[src/rtl/serial_add_ctrl.sv]
// Bit-serial adder sequencer: captures two W-bit operands and a carry-in,
// then steps one shared full-adder cell LSB-first for W clocks and publishes
// the registered sum and carry-out with a one-cycle done pulse.
module serial_add_ctrl #(
  parameter int unsigned W = 4
) (
  input  logic         clk,
  input  logic         reset,
  input  logic         start,
  input  logic [W-1:0] a,
  input  logic [W-1:0] b,
  input  logic         cIN,
  output logic         busy,
  output logic         done,
  output logic [W-1:0] z,
  output logic         cOUT
);

  localparam int unsigned CW = $clog2(W + 1);

  typedef enum logic [1:0] {
    S_IDLE,
    S_RUN,
    S_DONE
  } state_t;

  state_t          state_q, state_d;
  logic [W-1:0]    ra_q, ra_d;
  logic [W-1:0]    rb_q, rb_d;
  logic            carry_q, carry_d;
  logic [W-1:0]    psum_q, psum_d;
  logic [CW-1:0]   count_q, count_d;
  logic [W-1:0]    z_q, z_d;
  logic            cout_q, cout_d;

  // Shared full-adder cell, fed from the operand LSBs and the running carry.
  logic fa_a, fa_b, fa_sum, fa_carry;
  assign fa_a     = ra_q[0];
  assign fa_b     = rb_q[0];
  assign fa_sum   = fa_a ^ fa_b ^ carry_q;
  assign fa_carry = (fa_a & fa_b) | (carry_q & (fa_a ^ fa_b));

  // State and datapath registers; reset clears everything.
  always_ff @(posedge clk) begin
    if (reset) begin
      state_q <= S_IDLE;
      ra_q    <= '0;
      rb_q    <= '0;
      carry_q <= 1'b0;
      psum_q  <= '0;
      count_q <= '0;
      z_q     <= '0;
      cout_q  <= 1'b0;
    end else begin
      state_q <= state_d;
      ra_q    <= ra_d;
      rb_q    <= rb_d;
      carry_q <= carry_d;
      psum_q  <= psum_d;
      count_q <= count_d;
      z_q     <= z_d;
      cout_q  <= cout_d;
    end
  end

  // Next-state and datapath sequencing for IDLE / RUN / DONE.
  always_comb begin
    state_d = state_q;
    ra_d    = ra_q;
    rb_d    = rb_q;
    carry_d = carry_q;
    psum_d  = psum_q;
    count_d = count_q;
    z_d     = z_q;
    cout_d  = cout_q;
    unique case (state_q)
      S_IDLE: begin
        if (start) begin
          ra_d    = a;
          rb_d    = b;
          carry_d = cIN;
          count_d = '0;
          state_d = S_RUN;
        end
      end
      S_RUN: begin
        // Shift then set the MSB so the W=1 case needs no special slicing.
        psum_d        = psum_q >> 1;
        psum_d[W-1]   = fa_sum;
        ra_d          = ra_q >> 1;
        rb_d          = rb_q >> 1;
        carry_d       = fa_carry;
        count_d       = count_q + CW'(1);
        if (count_q == CW'(W - 1)) begin
          z_d     = psum_d;
          cout_d  = fa_carry;
          state_d = S_DONE;
        end
      end
      S_DONE: begin
        state_d = S_IDLE;
      end
      default: begin
        state_d = S_IDLE;
      end
    endcase
  end

  assign busy = (state_q == S_RUN);
  assign done = (state_q == S_DONE);
  assign z    = z_q;
  assign cOUT = cout_q;

endmodule

[config.mk]
export PLATFORM = asap7
export DESIGN_NAME = serial_add_ctrl
export DESIGN_NICKNAME = d
export VERILOG_FILES = /design/src/rtl/serial_add_ctrl.sv
export SDC_FILE = /design/constraint.sdc
export NUM_CORES = 1
export LEC_CHECK = 0
export ABC_CLOCK_PERIOD_IN_PS = 145
export BUFFER_PORTS_ARGS = -buffer_cell BUFx2_ASAP7_75t_R
export CORE_ASPECT_RATIO = 0.8
export CORE_UTILIZATION = 25
export CORNER = BC
export DETAILED_ROUTE_END_ITERATION = 10
export GPL_TIMING_DRIVEN = 0
export PLACE_DENSITY_LB_ADDON = 0.12
export SYNTH_ARGS = -nofsm -noshare
export SYNTH_HDL_FRONTEND = slang
export SYNTH_SLANG_ARGS = --single-unit
[constraint.sdc]
# times in ps, capacitances in fF
create_clock -name clk -period 145 [get_ports clk]
set_input_delay 14.5 -clock clk [delete_from_list [all_inputs] [get_ports clk]]
set_output_delay 14.5 -clock clk [all_outputs]
set_load 0.5 [all_outputs]
==> metrics.md <==
| Metric | Value |
|---|---|
| Kind of end point of the critical path | `flop` |
| Post-route worst setup slack | `-14.1 ps` |
| Post-DR wirelength/cell | `1.35 um` |
| Synth cell count leaders | `DFFHQNx1 (22), INVx1 (20), NAND2x1 (12), OA211x2 (10), OA21x2 (8)` |
| Worst setup skew after layout | `3.16 ps` |
| P_sw | `0.124 mW` |
| Gpl congestion | `0.478` |
| Post-DP Area | `17.8 um^2` |
| Clock Pin Slew Worst Setup and Hold Paths | `29 ps` |
| FMAX | `6280 MHz` |
| Ys async rst share | `0%` |
| Drt via density | `5.28` |
| Final period util | `110%` |
| Top-count cell post-synth | `DFFHQNx1` |
| Clk sinks | `22` |
| Max_cap viols | `0` |
| Power Density | `23400 mW/mm^2` |
| Crit Path Max Fanout | `10` |
| Crit path from | `state_q[0]$_SDFFE_PP0P_` |
| Post-Syn Area | `15.0 um^2` |
| Maximum vdd drop | `0.00497 V` |
| Design Area, Final | `19.7 um^2` |
| Worst Setup Slack post-DPL | `-16.5 ps` |
| Synth area leader | `DFFHQNx1` |
| Int Pwr | `0.337 mW` |
| Gate power share | `19.9%` |
| Reg-to-reg endpoint | `z[3]$_SDFFE_PP0P_` |
| Fraction of layout cells with a size suffix above 1 | `48.0%` |
| Ys Warns | `1` |
| Area fraction of the dominant cell type after synthesis | `42.8%` |
| Syn Nets | `124` |
| Final ANT Viol Nets | `0` |
| Final std cells w/o fill | `200` |
| Failing checks | `negative setup slack` |
| Seq pwr share | `54.6%` |
| Drt drc | `0` |
| Outcome | `complete, but fails checks` |
| Grt total ovfl | `0` |
| Ant. Diodes | `0` |
| Worst-margin pin slew | `40.7 ps` |
| Worst Path Class, Setup | `flop to flop` |
| Final Hold Viols | `0` |
| Final setup violation count | `10` |
| Worst R2R Start | `state_q[0]$_SDFFE_PP0P_` |
| Switching Share | `26.9%` |
| Critical Path Start Type | `flop` |
| Routed vias | `1056` |
| Total negative slack | `-82.8 ps` |
| Synthesis-stage register bit count | `22` |
| Required time at the worst-slack endpoint | `173 ps` |
| Starting density of the core | `25.8%` |
| Area delta synth->final | `31.5%` |
| Core area | `58.0 um^2` |
| Worst-skew pair later-pin latency | `36 ps` |
| Worst Setup EP | `z[3]$_SDFFE_PP0P_` |
| Clk pwr share | `25.5%` |
| Primary FF master, synth | `DFFHQNx1` |
| DR iter-0 viols | `38` |
| Max-slew violations | `0` |
| DP HPWL | `197 um` |
| Clock Tree Buf Depth | `2` |
| FF-to-FF setup slack | `-14 ps` |
| Top post-synthesis cells by area | `DFFHQNx1 (43%), AOI221x1 (9.5%), OA211x2 (7.8%)` |
| Die area | `95.0 um^2` |
| Total CTS buffers | `3` |
| Largest net degree at the start of global routing | `13` |
| Final hold slack | `6.55 ps` |
| CTS tree | `done` |
| Die width | `10.7 um` |
| Num rows | `25` |
| Final nets | `164` |
| First-pass GRT wire length | `445 um` |
| DR pass1 iterations | `4` |
| Drt total wl | `270 um` |
| RSZ-0062 raised after global routing | `true` |
| Clock root buffer | `BUFx2` |
| Unique masters post-synth | `23` |
| Register area share after synthesis | `42.8%` |
| Die height | `8.92 um` |
| Hold crit path type | `input pin to flop` |
| Leakage power | `11.6 nW` |
| Tmin final | `159 ps` |
| Worst R2R Path Depth | `5` |
| IO buf count | `18` |
| Slew HR | `87.3%` |
| Io pins | `19` |
| GRT Total Usage | `3.75%` |
| Worst Path Arrival | `188 ps` |
| Number of global-route vias before repair | `1071` |
| H-tree levels | `1` |
| Syn_area_per_cell | `0.135 um^2` |
| Synth Instances | `111` |
| Cell Count Post-Placement | `179` |
-- repair_timing --
item / 4_1_cts / 5_1_grt
endpoints found under the hold margin: 9 / 0
resized for setup: 2 / 6
pin swaps: 1 / 2
hold buffers: 9 / 0
cloned: 0 / 1
endpoints found under the setup margin: 19 / 8
setup buffers: 3 / 4
-- cell type report --
type	instances	area, um^2
Buffer	6	0.671
Clock buffer	4	0.335
Fill cell	303	38.3
Inverter	22	1.06
Multi-Input combinational cell	61	6.91
Sequential cell	22	6.43
Tap cell	50	1.46
Timing Repair Buffer	35	2.83
-- metal layers --
| layer | track usage, % | part of all wire [%] | wire length, um |
|---|---|---|---|
| M6 | 0 | 0 | 0 |
| M5 | 1.32 | 4.1 | 11 |
| M4 | 2.20 | 8.1 | 22 |
| M3 | 7.14 | 44 | 120 |
| M2 | 7.67 | 43 | 117 |
| M7 | 0 | 0 | 0 |
-- placed cells by master, fill, tap and decap left out, types with 2 or more instances in the layout --
| master | netlist | routed |
|---|---|---|
| BUFx2 | 3 | 31 |
| DFFHQNx1 | 22 | 21 |
| INVx1 | 20 | 19 |
| NAND2x1 | 12 | 12 |
| OA211x2 | 10 | 10 |
| OA21x2 | 8 | 8 |
| BUFx3 | 1 | 7 |
| AOI221x1 | 7 | 7 |
| BUFx6f | 2 | 5 |
| AO21x1 | 5 | 5 |
| AND2x2 | 3 | 3 |
| NOR2x1 | 3 | 3 |
| OR3x1 | 2 | 2 |
| OR4x1 | 2 | 2 |
| AND3x1 | 2 | 2 |
| AO22x1 | 2 | 2 |
| BUFx4f | 0 | 2 |
-- how the worst min path moves through the flow --
| stage | startpoint | endpoint | slack (ps) | depth (start not counted) |
|---|---|---|---|---|
| after floorplan | cIN | carry_q$_SDFFE_PP0P_ | 23 | 2 |
| after global placement | cIN | carry_q$_SDFFE_PP0P_ | 36 | 3 |
| after detailed placement | a[1] | ra_q[1]$_SDFFE_PP0P_ | 36 | 3 |
| after CTS | a[1] | ra_q[1]$_SDFFE_PP0P_ | 6 | 4 |
| after global routing | a[1] | ra_q[1]$_SDFFE_PP0P_ | 6 | 4 |
| final | a[1] | ra_q[1]$_SDFFE_PP0P_ | 7 | 4 |
-- flip-flops by register name, indices dropped and copies added, names as in the netlist --
name and flops:
state_q 2, psum_q 3, count_q 3, rb_q 4, ra_q 4, carry_q 1, cOUT 1, z 4
-- kinds of logic after synthesis --
group / share of synthesized area (%)
AOI/OAI and AO/OA: 28.2
buffers and inverters: 11.0
and+or+nand+nor: 16.6
DFF: 42.8
adders and majority gates: 1.36
-- power groups by stage --
stage               Clock (mW)  Sequential (mW)  Combinational (mW)
floorplan                    0            0.260              0.0600
global placement             0            0.262              0.0751
detailed placement           0            0.262              0.0751
CTS                      0.123            0.252              0.0864
global route             0.126            0.253              0.0972
finish                   0.118            0.252              0.0919
-- metrics by stage --
step / power, mW / util, %
3_3_place_gp: 0.337 / 30.7
2_1_floorplan: 0.320 / -
6_report: 0.462 / 34.0
5_1_grt: 0.476 / 34.0
3_5_place_dp: 0.337 / 30.7
4_1_cts: 0.461 / 33.0
-- critical path: stages, from the launching register on --
cell      delay [ps]
DFFHQNx2          53
BUFx6f            18
OR5x1             32
BUFx6f            19
NAND2x1            8
OA211x2           20
(Power assumes the default switching activity.)
